<file path="config.mk">
export PLATFORM = asap7
export DESIGN_NAME = alu16_seq_unit
export DESIGN_NICKNAME = d
export VERILOG_FILES = /design/src/rtl/alu16_pkg.sv /design/src/rtl/alu16_muldiv_step.sv /design/src/rtl/alu16_seq_unit.sv
export SDC_FILE = /design/constraint.sdc
export NUM_CORES = 1
export LEC_CHECK = 0
export BUFFER_PORTS_ARGS = -buffer_cell BUFx3_ASAP7_75t_R
export CORE_MARGIN = 1
export CORE_UTILIZATION = 30
export CORNER = BC
export CTS_BUF_LIST = BUFx4_ASAP7_75t_R BUFx8_ASAP7_75t_R BUFx16f_ASAP7_75t_R
export DETAILED_ROUTE_END_ITERATION = 8
export PLACE_DENSITY = 0.47
export REMOVE_ABC_BUFFERS = 1
export SYNTH_ARGS = -nofsm -noshare
export SYNTH_HDL_FRONTEND = slang
export SYNTH_SLANG_ARGS = --single-unit
</file>
<file path="constraint.sdc">
# times in ps, capacitances in fF
create_clock -name clk -period 1385 [get_ports clk]
set_input_delay 138.5 -clock clk [delete_from_list [all_inputs] [get_ports clk]]
set_output_delay 138.5 -clock clk [all_outputs]
set_load 2 [all_outputs]
</file>
<file path="src/rtl/alu16_pkg.sv">
// alu16_pkg
// Shared constants for the sequential 16-bit ALU:
//   - opcode encodings presented on the sel input
//   - FSM state encodings (plain localparams for legacy tool compatibility)
//   - iteration counter width for the multi-cycle multiply/divide
package alu16_pkg;

  localparam int ALU_WIDTH = 16;

  // Opcodes driven on sel
  localparam logic [1:0] ALU_ADD = 2'd0;
  localparam logic [1:0] ALU_SUB = 2'd1;
  localparam logic [1:0] ALU_MUL = 2'd2;
  localparam logic [1:0] ALU_DIV = 2'd3;

  // FSM states
  localparam logic [1:0] ST_IDLE = 2'd0;
  localparam logic [1:0] ST_MUL  = 2'd1;
  localparam logic [1:0] ST_DIV  = 2'd2;
  localparam logic [1:0] ST_DONE = 2'd3;

  // One extra bit so the counter can represent WIDTH itself if ever needed
  localparam int ITER_CNT_W = $clog2(ALU_WIDTH) + 1;

endpackage

</file>
<file path="src/rtl/alu16_muldiv_step.sv">
// alu16_muldiv_step
// Purely combinational single iteration shared by multiply and divide.
// The pair {hi, lo} is a double-width working register:
//   multiply (is_div=0): hi = running partial product, lo = remaining
//                        multiplier bits shifting out / product low half
//                        shifting in. After WIDTH steps {hi,lo} = a*b.
//   divide   (is_div=1): hi = partial remainder, lo = dividend bits shifting
//                        out / quotient bits shifting in. After WIDTH steps
//                        lo = floor(a/b), hi = remainder.
// Ports:
//   is_div   in   select restoring-divide step instead of shift-add step
//   hi, lo   in   current working register halves
//   b        in   multiplicand / divisor
//   hi_next  out  next upper half
//   lo_next  out  next lower half
module alu16_muldiv_step #(
  parameter int WIDTH = 16
) (
  input  logic             is_div,
  input  logic [WIDTH-1:0] hi,
  input  logic [WIDTH-1:0] lo,
  input  logic [WIDTH-1:0] b,
  output logic [WIDTH-1:0] hi_next,
  output logic [WIDTH-1:0] lo_next
);

  logic [WIDTH:0]   sum;
  logic [WIDTH:0]   shifted;
  logic [WIDTH-1:0] diff;

  always_comb begin
    sum     = {1'b0, hi} + (lo[0] ? {1'b0, b} : '0);
    shifted = {hi, lo[WIDTH-1]};
    // The remainder always stays below b, so when the subtraction succeeds
    // the true difference fits in WIDTH bits and the low bits are exact.
    diff    = shifted[WIDTH-1:0] - b;

    // Shift-add: the carry of the addition becomes the new top bit and the
    // bit leaving the bottom of hi enters the top of lo.
    hi_next = sum[WIDTH:1];
    lo_next = {sum[0], lo[WIDTH-1:1]};

    if (is_div) begin
      if (shifted >= {1'b0, b}) begin
        hi_next = diff;
        lo_next = {lo[WIDTH-2:0], 1'b1};
      end else begin
        hi_next = shifted[WIDTH-1:0];
        lo_next = {lo[WIDTH-2:0], 1'b0};
      end
    end
  end

endmodule

</file>
<file path="src/rtl/alu16_seq_unit.sv">
// alu16_seq_unit
// Multi-cycle handshaked ALU. One operation is accepted on the input
// valid/ready channel, computed (ADD/SUB in one cycle, MUL/DIV iteratively
// over WIDTH cycles) and returned on the output valid/ready channel.
// Ports:
//   clk, rst    clock (rising edge), asynchronous active-high reset
//   in_valid    operation presented;  in_ready  unit is idle and accepts
//   a, b, sel   operands and opcode, captured on the accept edge
//   out_valid   result available;     out_ready consumer takes the result
//   result, ov  result and overflow/error flag, held while out_valid
module alu16_seq_unit
  import alu16_pkg::*;
#(
  parameter int WIDTH = 16
) (
  input  logic             clk,
  input  logic             rst,
  input  logic             in_valid,
  output logic             in_ready,
  input  logic [WIDTH-1:0] a,
  input  logic [WIDTH-1:0] b,
  input  logic [1:0]       sel,
  output logic             out_valid,
  input  logic             out_ready,
  output logic [WIDTH-1:0] result,
  output logic             ov
);

  localparam logic [ITER_CNT_W-1:0] LAST_ITER = ITER_CNT_W'(WIDTH - 1);

  logic [1:0]            state_q, state_d;
  logic [ITER_CNT_W-1:0] cnt_q, cnt_d;
  logic [WIDTH-1:0]      b_q, b_d;
  logic [WIDTH-1:0]      hi_q, hi_d;
  logic [WIDTH-1:0]      lo_q, lo_d;
  logic [WIDTH-1:0]      result_q, result_d;
  logic                  ov_q, ov_d;

  logic [WIDTH-1:0]      step_hi, step_lo;
  logic [WIDTH:0]        add_sum;
  logic [WIDTH-1:0]      sub_diff;

  alu16_muldiv_step #(.WIDTH(WIDTH)) u_step (
    .is_div  (state_q == ST_DIV),
    .hi      (hi_q),
    .lo      (lo_q),
    .b       (b_q),
    .hi_next (step_hi),
    .lo_next (step_lo)
  );

  // Next-state logic. ADD, SUB and divide-by-zero finish on the accept edge;
  // MUL/DIV load the working register and iterate until the counter reaches
  // its last value. result/ov are only written on the way into DONE so they
  // keep their last value while idle.
  always_comb begin
    state_d  = state_q;
    cnt_d    = cnt_q;
    b_d      = b_q;
    hi_d     = hi_q;
    lo_d     = lo_q;
    result_d = result_q;
    ov_d     = ov_q;

    add_sum  = {1'b0, a} + {1'b0, b};
    sub_diff = a - b;

    case (state_q)
      ST_IDLE: begin
        if (in_valid) begin
          cnt_d = '0;
          b_d   = b;
          case (sel)
            ALU_ADD: begin
              result_d = add_sum[WIDTH-1:0];
              ov_d     = add_sum[WIDTH];
              state_d  = ST_DONE;
            end
            ALU_SUB: begin
              result_d = sub_diff;
              ov_d     = (a[WIDTH-1] != b[WIDTH-1]) &&
                         (sub_diff[WIDTH-1] != a[WIDTH-1]);
              state_d  = ST_DONE;
            end
            ALU_MUL: begin
              hi_d    = '0;
              lo_d    = a;
              state_d = ST_MUL;
            end
            default: begin
              if (b == '0) begin
                result_d = '1;
                ov_d     = 1'b1;
                state_d  = ST_DONE;
              end else begin
                hi_d    = '0;
                lo_d    = a;
                state_d = ST_DIV;
              end
            end
          endcase
        end
      end

      ST_MUL, ST_DIV: begin
        hi_d  = step_hi;
        lo_d  = step_lo;
        cnt_d = cnt_q + ITER_CNT_W'(1);
        if (cnt_q == LAST_ITER) begin
          cnt_d    = '0;
          result_d = step_lo;
          // Multiply overflows when any bit lands in the upper half; the
          // divide remainder left in hi is simply discarded.
          ov_d     = (state_q == ST_MUL) ? |step_hi : 1'b0;
          state_d  = ST_DONE;
        end
      end

      ST_DONE: begin
        if (out_ready) begin
          state_d = ST_IDLE;
        end
      end

      default: state_d = ST_IDLE;
    endcase
  end

  // State and datapath registers; reset aborts any operation in flight.
  always_ff @(posedge clk or posedge rst) begin
    if (rst) begin
      state_q  <= ST_IDLE;
      cnt_q    <= '0;
      b_q      <= '0;
      hi_q     <= '0;
      lo_q     <= '0;
      result_q <= '0;
      ov_q     <= 1'b0;
    end else begin
      state_q  <= state_d;
      cnt_q    <= cnt_d;
      b_q      <= b_d;
      hi_q     <= hi_d;
      lo_q     <= lo_d;
      result_q <= result_d;
      ov_q     <= ov_d;
    end
  end

  assign in_ready  = (state_q == ST_IDLE);
  assign out_valid = (state_q == ST_DONE);
  assign result    = result_q;
  assign ov        = ov_q;

endmodule

</file>
# Word-level counts from Yosys, hierarchy flattened
# Index checks and enable logic that the tools add are counted.
[word_totals]
register_bits = 72
latch_bits = 0
ram_bits = 0
mem_bits_ro = 0
in_bits = 38
output_inout_bits = 19
memories = 0
[op_classes]
n_addsub = 5
multipliers = 0
div = 0
order_cmp = 1
eq_ne = 15
shift = 0
n_mux = 33
n_bitwise = 0
reduce_logical = 13
[ops]
columns = ["cell", "n"]
rows = [
  ["16-bit 2-to-1 mux", 11],
  ["16-bit case mux with 2 select lines", 5],
  ["16-bit case mux with 3 select lines", 1],
  ["16-bit subtractor", 2],
  ["16-bit by 16-bit adder with 17-bit output", 1],
  ["16-bit by 17-bit adder with 17-bit output", 1],
  ["17-bit by 16-bit greater-or-equal comparator with 1-bit output", 1],
  ["16-bit zero test", 1],
  ["16-bit OR reduction", 1],
  ["5-bit 2-to-1 mux", 2],
  ["5-bit case mux with 2 select lines", 1],
  ["2-bit != test, second input constant", 4],
  ["2-bit == test, second input constant", 3],
  ["1-bit 2-to-1 mux", 6],
  ["2-bit 2-to-1 mux", 3],
  ["2-bit case mux with 3 select lines", 1],
  ["5-bit by 1-bit adder with 5-bit output, second input constant", 1],
  ["5-bit by 4-bit == test with 1-bit output, second input constant", 1],
  ["5-bit AND reduction", 1],
  ["2-bit by 1-bit == test with 1-bit output, second input constant", 2],
  ["2-bit zero test", 2],
  ["4-bit by 1-bit != test with 1-bit output, second input constant", 1],
  ["2-bit case mux with 2 select lines", 1],
  ["2-bit AND reduction", 2],
  ["other kinds (10)", 12],
]

# Longest topological paths before layout
# Gate-level depths: netlist of the first run.
[depth]
depth_word = 7
ltp_mapped = 19
ltp_nobuf = 15

# Cells and area by module
# A second synthesis of the first run with hierarchy kept.
[hier_totals]
hier_cells = 1115
hier_area_um2 = 131.293
[modules_own_cells]
columns = ["module", "instances", "cells_per_inst", "area_each_um2"]
rows = [
  ["alu16_seq_unit", 1, 648, 82.202],
  ["alu16_muldiv_step", 1, 467, 49.091],
]

# Least setup slack after synthesis of the first run
# OpenSTA, ideal clock, no wires.
[synth_timing]
kind = "flip-flop to flip-flop"
start = "reg lo_q[0]"
end = "reg ov_q (netlist: ov)"
t_arrival_ps = 478.7
required_ps = 1379.2
slack_ps = 900.5
stages_incl_launch_ff = 20
n_path_buf = 5
cell_sequence = "DFFASRHQNx1 -> BUFx2 -> BUFx3 -> BUFx2 -> BUFx2 -> BUFx2 -> OR3x1 -> INVx1 -> FAx1 -> OA21x2 -> OR3x1 -> AO33x2 -> AND3x1 -> OR2x2 -> XNOR2x2 -> AO221x1 -> AO211x2 -> OR5x1 -> OR5x1 -> AO221x1"
[synth_via]
elab_chain_cells = 7
[synth_rtl]
columns = ["element", "line_no", "text"]
rows = [
  ["from (decl)", "alu16_seq_unit.sv:35", "logic [WIDTH-1:0] lo_q, lo_d;"],
  ["from (signal assigned)", "alu16_seq_unit.sv:144", "lo_q <= lo_d;"],
  ["16-bit 2-to-1 mux", "alu16_muldiv_step.sv:32", "sum = {1'b0, hi} + (lo[0] ? {1'b0, b} : '0);"],
  ["16-bit by 17-bit adder with 17-bit output", "alu16_muldiv_step.sv:32", ""],
  ["16-bit 2-to-1 mux", "alu16_muldiv_step.sv:43", "if (is_div) begin"],
  ["16-bit OR reduction", "alu16_seq_unit.sv:114", "ov_d = (state_q == ST_MUL) ? |step_hi : 1'b0;"],
  ["1-bit 2-to-1 mux", "alu16_seq_unit.sv:114", ""],
  ["1-bit 2-to-1 mux", "alu16_seq_unit.sv:109", "if (cnt_q == LAST_ITER) begin"],
  ["1-bit case mux with 2 select lines", "alu16_seq_unit.sv:68", "case (state_q)"],
  ["to (signal assigned)", "alu16_seq_unit.sv:146", "ov_q <= ov_d;"],
  ["to (decl)", "alu16_seq_unit.sv:37", "logic ov_q, ov_d;"],
]
# No other way between the ends. The select of a mux whose other input is x is not followed.
# A chain may end at the register's enable or synchronous reset.

# Worst setup path in the final report of the first run
[layout_timing]
start = "reg state_q[0]"
end = "reg result_q[13] (netlist: result[13])"
[layout_via]
elab_chain_cells = 4
elab_cells_between_ends = 13
classes_between = "eq/ne: 6; mux: 3; reduce/logical: 4"
[layout_rtl]
columns = ["element", "line_no", "text"]
rows = [
  ["from (decl)", "alu16_seq_unit.sv:31", "logic [1:0] state_q, state_d;"],
  ["from (signal assigned)", "alu16_seq_unit.sv:140", "state_q <= state_d;"],
  ["2-bit by 1-bit == test with 1-bit output or 2-bit == test (tied branches)", "alu16_seq_unit.sv:68, alu16_seq_unit.sv:44", ""],
  ["2-bit OR reduction or 16-bit 2-to-1 mux (tied branches)", "alu16_seq_unit.sv:68, alu16_muldiv_step.sv:43", ""],
  ["2-bit != test (no line), or another cell as far along", "--", ""],
  ["5-bit AND reduction (no line) or 16-bit case mux with 2 select lines (tied branches)", "--", ""],
  ["to (signal assigned)", "alu16_seq_unit.sv:145", "result_q <= result_d;"],
  ["to (decl)", "alu16_seq_unit.sv:36", "logic [WIDTH-1:0] result_q, result_d;"],
]
# Parallel ways exist; a longest one is shown, timed or not. The select of a mux whose other input is x is not followed.

==> results of run 1 <==
## registers in the layout, summed over array words and instances (netlist names)
name     count
cnt_q        5
hi_q        16
state_q      2
b_q         16
result      16
ov           1
lo_q        16
## cells in the mapped netlist (all sizes together), types with 22 or more instances
library cell,count,share of area [%]
BUF,90,5.6
NOR2,25,1.7
OR4,25,2.0
MAJ,32,3.3
NAND2,58,4.0
AND3,43,3.0
AO21,85,5.9
AND2,52,3.6
DFFASRHQN,72,21
AO221,22,2.5
OA21,92,7.4
AO22,28,2.9
XNOR2,62,7.9
INV,100,3.5
OR3,59,4.1
## area by class of cell
type / count / share of cell area, %
Clock buffer: 9 / 0.685
Clock inverter: 7 / 0.413
Inverter: 100 / 3.35
Multi-Input combinational cell: 778 / 65.7
Sequential cell: 72 / 20.4
Tap cell: 150 / 3.26
Tie cell: 72 / 2.35
Timing Repair Buffer: 60 / 3.92
## routing by layer
layer / wire length, microns / GRT usage (%)
M7: 0 / 0
M6: 0 / 0
M5: 52 / 1.36
M2: 1450 / 19.6
M4: 188 / 1.09
M3: 1690 / 16.4
## stage by stage
step | utilization (%) | setup slack, ps
after floorplan | - | 887
final | 32.3 | 911
after global placement | 31.9 | 902
after CTS | 32.3 | 914
after detailed placement | 31.9 | 901
after global routing | 32.3 | 895
## cells in the final DEF (no fill, tap or decap), drive strengths merged, types with 3 or more instances in the layout
master     count
TIEHI         72
INV          107
OR5           10
OR3           59
AND3          43
BUF           69
AO32           7
AO222          4
AO221         22
OA31           6
AOI21         20
OA211         16
AND4          19
OAI22         19
AND2          52
AO211          4
OA33           4
XNOR2         62
OR4           25
AOI22         12
MAJ           32
FA             6
NOR2          25
NOR3           4
AO22          28
XOR2          16
AO21          85
OA21          92
OAI21         13
NAND2         58
AOI211         5
DFFASRHQN     72
AOI221         3
OR2           20
## power groups by stage
stage / Sequential (mW) / Clock (mW) / Combinational [mW]
floorplan: 0.218 / 0 / 0.646
global placement: 0.226 / 0 / 0.751
detailed placement: 0.225 / 0 / 0.748
CTS: 0.223 / 0.0515 / 0.751
global route: 0.228 / 0.0538 / 0.782
finish: 0.223 / 0.0507 / 0.751
## cells by family (layout without fill, tap and decap cells)
family	count (synthesis)	count (layout)	share of synthesized area (%)
and+or+nand+nor	317	317	23.1
AOI/OAI and AO/OA	345	345	32.0
adders and majority gates	38	38	4.27
other	1	72	0.0344
xor gates and xnor gates	78	78	9.90
buffers and inverters	190	176	9.16
DFF	72	72	21.5
## worst paths after layout
path,from,endpoint,slack (ps)
worst max-delay path,state_q[0]$_DFFE_PP0P_,result[13]$_DFFE_PP0P_,911
worst min-delay path,result[8]$_DFFE_PP0P_,result[8]$_DFFE_PP0P_,40
worst min register to register,result[8]$_DFFE_PP0P_,result[8]$_DFFE_PP0P_,40
worst max register to register,state_q[0]$_DFFE_PP0P_,result[13]$_DFFE_PP0P_,911
max in group asynchronous,rst,lo_q[11]$_DFFE_PP0P_,1182
min in group asynchronous,rst,result[0]$_DFFE_PP0P_,101
==> impl_metrics.ini, run 1 <==
[die]
ios = 57
fp.dieArea_sq_um = 510
num_rows = 75
core-area_sq_um = 416
fp.dieW_microns = 22.6
initial_utilization_pct = 30.6
die_height_microns = 22.6

[power_and_ir_drop]
finalPower_mw = 1.02
vdd_drop_max_mv = 1.73
power.switching_uw = 475
power.clock.fraction_pct = 4.9
p_sw_share_pct = 46.4
pwr-share-comb_pct = 73.3
leakagePower_nw = 77.8
powerDensity_mw_per_mm2 = 7640
internal_power_uw = 549
p_seq_share_pct = 21.8

[yosys]
synth_ff_type = DFFASRHQNx1
ys_warn_count = 1
synth-seq-area-share_pct = 21.5
synth_area_sq_um = 127
async_flop_share_pct = 100
ys_seq_elements = 72
postSynthAreaPerCell_sq_um = 0.122
ys_types = 48
netlist_instances = 1041

[min_path]
worst_hold_path.num_cells = 1
hp-class = flop to flop

[placement]
place_inst = 1232
gp_congestion = 0.563
port-buffer-count = 56
place_area_sq_um = 133
hpwl_microns = 2540

[worst_setup_path]
cp_common_cell = NAND2x1
path_delay_family = simple AND/OR/NAND/NOR gates
crit_required_ps = 1421
crit_type = flop to flop
path_depth = 8
timing.critical_path.cells = INVx1 -> NAND2x1 -> NAND2x1 -> NAND2x1 -> AO21x1 -> OR3x1 -> OA21x2 -> OA21x2
cp_slowest_cell = NAND2x1
cpPeakStageDelay_ps = 88
critPathArrivalTime_ps = 509
cp-start-kind = flop
path_max_fanout = 25
cp-end-kind = flop
rr_worst_depth = 8
crit_buf_inv = 1

[global_route]
grt_pass1_wl_microns = 5100
grt_pass1_vias = 8918
grt_start_max_net_pins = 50
overflow = 0
track_usage_pct = 7.93

[detailed_routing]
drtPass1Iterations = 4
vias = 10000
routedWlPerCell_microns = 2.71
vias_per_cell = 8.04
drt-total-wl_microns = 3380
route.detailed.drc = 0
drt-initial-drc-count = 278
ant_nets = 0

[timing]
clock_skew_ps = 3.42
totalNegativeSetupSlack_ps = 0
hold_ws_ps = 39.5
drv_slew = 0
rsz0062_at_grt = no
setup_viol = 0
relSlewSlack_pct = 48.7
max_clock_freq_mhz = 2110
min_period_ps = 474
hold_viol_final = 0
fin_crit_sh_pct = 34.2
tightest_slew_ps = 164

[outcome]
status = complete, no violations

[clock_tree]
clkTransAtPathRegs_ps = 20
cts.sinks = 72
h-tree-depth = 3
cts_hold_buf = 0
cts-buffers-inserted = 9
cts-resized-gates = 0
insertion_delay_ps = 49
cts_tree = built
cts-root-buf = BUFx4
postCtsSetupRepairBufs = 0
cts_buffer_depth = 2

[final_layout]
final_area_sq_um = 134
register_area_sq_um = 27.3
nFillCells = 2072
nets = 1137
area_delta_synth_final_pct = 5.56
drive_gt1_share_pct = 36.1
multi_input_area_sq_um = 88.0
diodes = 0
fin_cells = 1248

[flow_run]
maxCapViolCount = 0
Power figures use the tool's default switching activity.
==> run 2, diff against run 1 <==
--- a/config.mk
+++ b/config.mk
@@ -5,13 +5,14 @@
 export SDC_FILE = /design/constraint.sdc
 export NUM_CORES = 1
 export LEC_CHECK = 0
+export ABC_AREA = 1
 export BUFFER_PORTS_ARGS = -buffer_cell BUFx3_ASAP7_75t_R
 export CORE_MARGIN = 1
 export CORE_UTILIZATION = 30
 export CORNER = BC
 export CTS_BUF_LIST = BUFx4_ASAP7_75t_R BUFx8_ASAP7_75t_R BUFx16f_ASAP7_75t_R
 export DETAILED_ROUTE_END_ITERATION = 8
-export PLACE_DENSITY = 0.47
+export PLACE_DENSITY = 0.49
 export REMOVE_ABC_BUFFERS = 1
 export SYNTH_ARGS = -nofsm -noshare
 export SYNTH_HDL_FRONTEND = slang
==> constraint.sdc (replaced) <==
# times in ps, capacitances in fF
create_clock -name clk -period 385 [get_ports clk]
set_input_delay 38.5 -clock clk [delete_from_list [all_inputs] [get_ports clk]]
set_output_delay 38.5 -clock clk [all_outputs]
set_load 2 [all_outputs]
==> run 2 against run 1 <==
  * Wire length fell by 0.21%
  * Synthesized area up 7.1%
  * Sequential share of layout area is 1.6 points lower
  * Cell count grew 16%
  * Via count fell by 2.1%
  * Critical path depth up 8
  * First-iteration DRC count down 37%
  * Synthesized cell count grew 13%
  * Sequential power rose to 3.0 times the previous value
  * Largest cell class unchanged
==> impl_metrics.ini, run 2 <==
[worst_setup_path]
cp-start-kind = flop
cp-end-kind = flop
rrSetupSlack_ps = 45
critPathArrivalTime_ps = 377
r2r-end = ov$_DFFE_PP0P_
crit_type = flop to flop
rr_worst_depth = 16
path_max_fanout = 13
crit_required_ps = 421
r2r-start = lo_q[0]$_DFFE_PP0P_

[final_layout]
layout_common_cells = INVx1, NOR2x1, NAND2x1
nFillCells = 2221
layout_commonest_cell = INVx1
diodes = 0
area_delta_synth_final_pct = 7.19
final_area_sq_um = 146
register_area_sq_um = 27.3
nets = 1325
multi_input_area_sq_um = 93.9
drive_gt1_share_pct = 23.5

[global_route]
grt_pass1_wl_microns = 5100
overflow = 0
grt_start_max_net_pins = 73
track_usage_pct = 7.62
grt_pass1_vias = 9106

[die]
fp.dieW_microns = 23.3
core-area_sq_um = 447
die_height_microns = 23.3
fp.dieArea_sq_um = 542
ios = 57
initial_utilization_pct = 30.4
num_rows = 78

[timing]
min_period_ps = 340
tightest_slew_ps = 155
rsz0062_at_grt = no
relSlewSlack_pct = 51.7
setup_viol = 0
hold_viol_final = 0
hold_ws_ps = 4.05
clock_skew_ps = 3.30
max_clock_freq_mhz = 2940
fin_crit_sh_pct = 88.4
drv_slew = 0

[clock_tree]
cts.sinks = 72
cts_tree = built
h-tree-depth = 3
insertion_delay_ps = 49
cts_buffer_depth = 2
cts-buffers-inserted = 9
postCtsSetupRepairBufs = 0
clkTransAtPathRegs_ps = 20
cts-root-buf = BUFx4

[power_and_ir_drop]
leakagePower_nw = 82.2
finalPower_mw = 3.92
powerDensity_mw_per_mm2 = 26900
vdd_drop_max_mv = 5.18

[placement]
gp_congestion = 0.576
port-buffer-count = 56
hpwl_microns = 2710
place_area_sq_um = 144

[yosys]
synth_ff_type = DFFASRHQNx1
ys_types = 43
synth_commonest_cells = INVx1, NOR2x1, NAND2x1, AOI21x1, AO21x1
async_flop_share_pct = 100
postSynthAreaPerCell_sq_um = 0.115
ys_warn_count = 1
synth.most_common_cell = INVx1
yosysTopAreaCellShare_pct = 20.1
yosysTopAreaCell = DFFASRHQNx1
synth_area_sq_um = 136
yosys-top-cells-area = DFFASRHQNx1, NOR2x1, AOI21x1, NAND2x1, OAI21x1
ys_seq_elements = 72
netlist_instances = 1179
synth-seq-area-share_pct = 20.1

[flow_run]
maxCapViolCount = 0

[detailed_routing]
vias = 9826
vias_per_cell = 6.81
wl_m2_microns = 1460
ant_nets = 0
route.detailed.drc = 0
routedWlPerCell_microns = 2.34
drt-initial-drc-count = 175
drtPass1Iterations = 4
wl_m4_microns = 155
wl_m3_microns = 1710
drt-total-wl_microns = 3380

[min_path]
hp-class = input pin to flop
worst_hold_path.num_cells = 2
hp-start = b[13]
hold_path_end = b_q[13]$_DFFE_PP0P_

[outcome]
status = complete, no violations
run 2: what timing repair did:
action                                 4_1_cts  5_1_grt
resized for setup                            0        0
endpoints found under the hold margin        1        0
hold buffers                                 1        0
run 2: layout make-up:
type,count,area share (%)
Inverter,194,6.04
Multi-Input combinational cell,858,64.4
Sequential cell,72,18.7
Tie cell,72,2.16
Tap cell,156,3.12
Clock buffer,11,0.820
Clock inverter,5,0.260
Timing Repair Buffer,74,4.47
run 2: how the worst max path moves through the flow:
stage,startpoint,to,slack [ps],cells after the start
after global placement,hi_q[11]$_DFFE_PP0P_,ov$_DFFE_PP0P_,49,14
after floorplan,state_q[0]$_DFFE_PP0P_,result[3]$_DFFE_PP0P_,-181,9
final,lo_q[0]$_DFFE_PP0P_,ov$_DFFE_PP0P_,45,16
after detailed placement,lo_q[0]$_DFFE_PP0P_,ov$_DFFE_PP0P_,49,16
after CTS,lo_q[0]$_DFFE_PP0P_,ov$_DFFE_PP0P_,47,16
after global routing,lo_q[0]$_DFFE_PP0P_,ov$_DFFE_PP0P_,33,16
run 2: cell families after synthesis:
kind of cell,share of synthesized area [%]
buffers and inverters,10.9
and+or+nand+nor,27.9
other,0.0322
xor gates and xnor gates,10.2
AOI/OAI and AO/OA,29.9
DFF,20.1
adders and majority gates,1.09
run 2: power breakdown:
part,switching (mW),internal (mW),total (mW),leakage [nW]
clock network,0.114,0.0802,0.194,1.17
logic,1.79,1.26,3.05,72.8
registers,0.210,0.468,0.678,8.22
total,2.12,1.80,3.92,82.2
run 2: per-layer routing:
layer  GRT usage, %  share of wire, %  vias to the layer above
M1                -                 -                     3853
M2             18.3                43                     5589
M3             16.1                51                      342
M4             1.28               4.6                       42
M5             1.23               1.5                        0
M6                0                 0                        0
M7                0                 0                        -
run 2: through the flow:
step	setup TNS (ps)	std cells	setup WS [ps]	utilization, %
detailed placement	0	1425	49.1	32.2
global route	0	1442	32.6	32.6
finish	0	1442	44.7	32.6
CTS	0	1442	47.0	32.6
global placement	0	1425	49.2	32.2
floorplan	-2481	1196	-181	-
run 2: worst max-delay path: stages, from the launching register on:
cell and delay (ps):
DFFASRHQNx1 60, BUFx3 36, NOR2x1 29, XOR2x2 32, NOR2x1 19, AND2x2 20, INVx1 8, AOI21x1 14
AOI21x1 11, AND2x2 17, NOR2x1 8, NOR2x1 13, NAND2x1 11, NOR2x1 9, NAND2x1 10, OAI21x1 10
AOI21x1 10
==> run 3, diff against run 2 <==
--- a/config.mk
+++ b/config.mk
@@ -16,4 +16,6 @@
 export REMOVE_ABC_BUFFERS = 1
 export SYNTH_ARGS = -nofsm -noshare
 export SYNTH_HDL_FRONTEND = slang
+export SYNTH_HIERARCHICAL = 1
+export SYNTH_MINIMUM_KEEP_SIZE = 0
 export SYNTH_SLANG_ARGS = --single-unit
==> run 3 against run 2 <==
  * Sequential share of layout area decreased by 1.9 points
  * Flip-flop and latch count did not move
  * Die area up 9.0%
  * First-iteration DRC count is 3.4% lower
  * Global-route usage up 0.39 points
==> impl_metrics.ini, run 3 <==
[outcome]
status = complete, no violations

[yosys]
yosysTopAreaCell = DFFASRHQNx1
synth.most_common_cell = INVx1
synth_area_sq_um = 149
synth-seq-area-share_pct = 18.3
async_flop_share_pct = 100
synth_commonest_cells = INVx1, NOR2x1, NAND2x1, AOI21x1, OAI21x1
ys_types = 41
synth_xor_area_share_pct = 8.13
synth_ff_type = DFFASRHQNx1
yosys.area_share.simple_pct = 31.3
synth-compound-area-share_pct = 29.6
netlist_instances = 1357
postSynthAreaPerCell_sq_um = 0.110
ys_warn_count = 33
yosys-top-cells-area = DFFASRHQNx1, AOI21x1, NOR2x1, OAI21x1, NAND2x1
synth_comb_area_leader = simple AND/OR/NAND/NOR gates
ys_seq_elements = 72
yosysTopAreaCellShare_pct = 18.3
synth-adder-area-share_pct = 1.16

[die]
core-area_sq_um = 493
fp.dieW_microns = 24.3
initial_utilization_pct = 30.3
ios = 57
die_height_microns = 24.3
num_rows = 82
fp.dieArea_sq_um = 591

[global_route]
grt_pass1_vias = 10200
overflow = 0
grt_start_max_net_pins = 38
track_usage_pct = 8.01
grt_pass1_wl_microns = 5810

[power_and_ir_drop]
leakagePower_nw = 93.8
power.switching_mw = 2.15
internal_power_mw = 1.85
finalPower_mw = 4.00
pwr-share-comb_pct = 80.1
p_seq_share_pct = 13.6
power.clock.fraction_pct = 6.3
vdd_drop_max_mv = 5.94
powerDensity_mw_per_mm2 = 24700
p_sw_share_pct = 53.8

[timing]
min_period_ps = 368
setup_viol = 0
rsz0062_at_grt = no
relSlewSlack_pct = 53.2
tightest_slew_ps = 150
clock_skew_ps = 2.88
fin_crit_sh_pct = 95.6
hold_viol_final = 0
max_clock_freq_mhz = 2720
drv_slew = 0
hold_ws_ps = 22.2

[worst_setup_path]
crit_required_ps = 425
cp-end-kind = flop
crit_type = flop to flop
cp_slowest_cell = DFFASRHQNx1
cpPeakStageDelay_ps = 45
crit_buf_inv = 5
timing.critical_path.cells = INVx1 -> INVx1 -> NAND2x1 -> INVx1 -> FAx1 -> NAND2x1 -> AOI21x1 -> INVx1 -> OAI21x1 -> XOR2x2 -> AOI21x1 -> OAI21x1 -> NAND2x1 -> INVx1 -> AND4x1 -> AND5x1 -> AO21x1 -> AND3x1 -> AOI21x1
critPathArrivalTime_ps = 408
cp_common_cell = INVx1
path_delay_family = simple AND/OR/NAND/NOR gates
cp-start-kind = flop
path_max_fanout = 4

[placement]
gp_congestion = 0.566
hpwl_microns = 3200
place_area_sq_um = 160
port-buffer-count = 56

[final_layout]
nFillCells = 2462
diodes = 0
layout_common_cells = INVx1, NOR2x1, NAND2x1
area_delta_synth_final_pct = 8.56
drive_gt1_share_pct = 22.9
multi_input_area_sq_um = 105
register_area_sq_um = 27.3
postLayoutCoreUtil_pct = 32.9
layout_commonest_cell = INVx1
nets = 1515
final_area_sq_um = 162

[detailed_routing]
drt-total-wl_microns = 3870
drt-initial-drc-count = 169
wl_m4_microns = 203
wl_m2_microns = 1630
routedWlPerCell_microns = 2.36
vias_per_cell = 6.80
drtPass1Iterations = 4
ant_nets = 0
wl_m3_microns = 1990
route.detailed.drc = 0
vias = 11200

[clock_tree]
cts_hold_buf = 0
postCtsSetupRepairBufs = 0
clkTransAtPathRegs_ps = 15
cts_buffer_depth = 2
insertion_delay_ps = 43
cts-resized-gates = 0
cts-buffers-inserted = 9
cts-root-buf = BUFx8
h-tree-depth = 3
cts.sinks = 72
cts_tree = built

[flow_run]
maxCapViolCount = 0

[min_path]
hp-class = input pin to flop
[run 3: area by class of cell]
| type | instances | area share (%) |
|---|---|---|
| clock inverters | 6 | 0.441 |
| well taps | 164 | 2.95 |
| tie cells | 72 | 1.94 |
| clock buffers | 10 | 1.08 |
| multi-input cells | 978 | 64.7 |
| inverters | 250 | 6.98 |
| repair buffers | 90 | 5.07 |
| flip-flops and latches | 72 | 16.8 |
[run 3: tightest hold or removal path: stages]
cell	delay [ps]
BUFx3	13
AND3x1	13
AO21x1	12
[run 3: final timing paths]
kind	start	to	slack [ps]	cells past startpoint
setup reg to reg	lo_q[15]$_DFFE_PP0P_	ov$_DFFE_PP0P_	17	19
min in group asynchronous	rst	hi_q[10]$_DFFE_PP0P_	24	2
setup / recovery	lo_q[15]$_DFFE_PP0P_	ov$_DFFE_PP0P_	17	19
hold reg to reg	hi_q[13]$_DFFE_PP0P_	hi_q[13]$_DFFE_PP0P_	37	1
hold / removal	b[8]	b_q[8]$_DFFE_PP0P_	22	3
max in group asynchronous	rst	result[4]$_DFFE_PP0P_	280	3
[run 3: stage by stage]
step	cells	TNS (ps)	setup WS, ps
2_1_floorplan	1372	-33.6	-33.6
3_3_place_gp	1626	0	20.4
3_5_place_dp	1626	0	18.9
4_1_cts	1642	0	17.1
5_1_grt	1642	0	0.162
6_report	1642	0	17.0
[run 3: power groups by stage]
stage | combinational (mW) | sequential [mW] | clock [mW]
floorplan | 2.69 | 0.541 | 0
global placement | 3.21 | 0.550 | 0
detailed placement | 3.21 | 0.550 | 0
CTS | 3.22 | 0.545 | 0.257
global route | 3.36 | 0.551 | 0.266
finish | 3.21 | 0.543 | 0.252
[run 3: metal layers]
| layer | share of wire, % | GRT usage, % |
|---|---|---|
| M2 | 42 | 19.0 |
| M3 | 51 | 17.3 |
| M4 | 5.2 | 1.32 |
| M5 | 1.0 | 0.966 |
| M6 | 0 | 0 |
| M7 | 0 | 0 |
[run 3: cells by family (layout without fill, tap and decap cells)]
family                   after synthesis  count (layout)
AND/OR/NAND/NOR                      491             491
flip-flops                            72              72
other                                  1              72
XOR/XNOR                              75              75
adder cells (fa/ha/maj)               11              11
buffers and inverters                306             356
AO/OA/AOI/OAI                        401             401
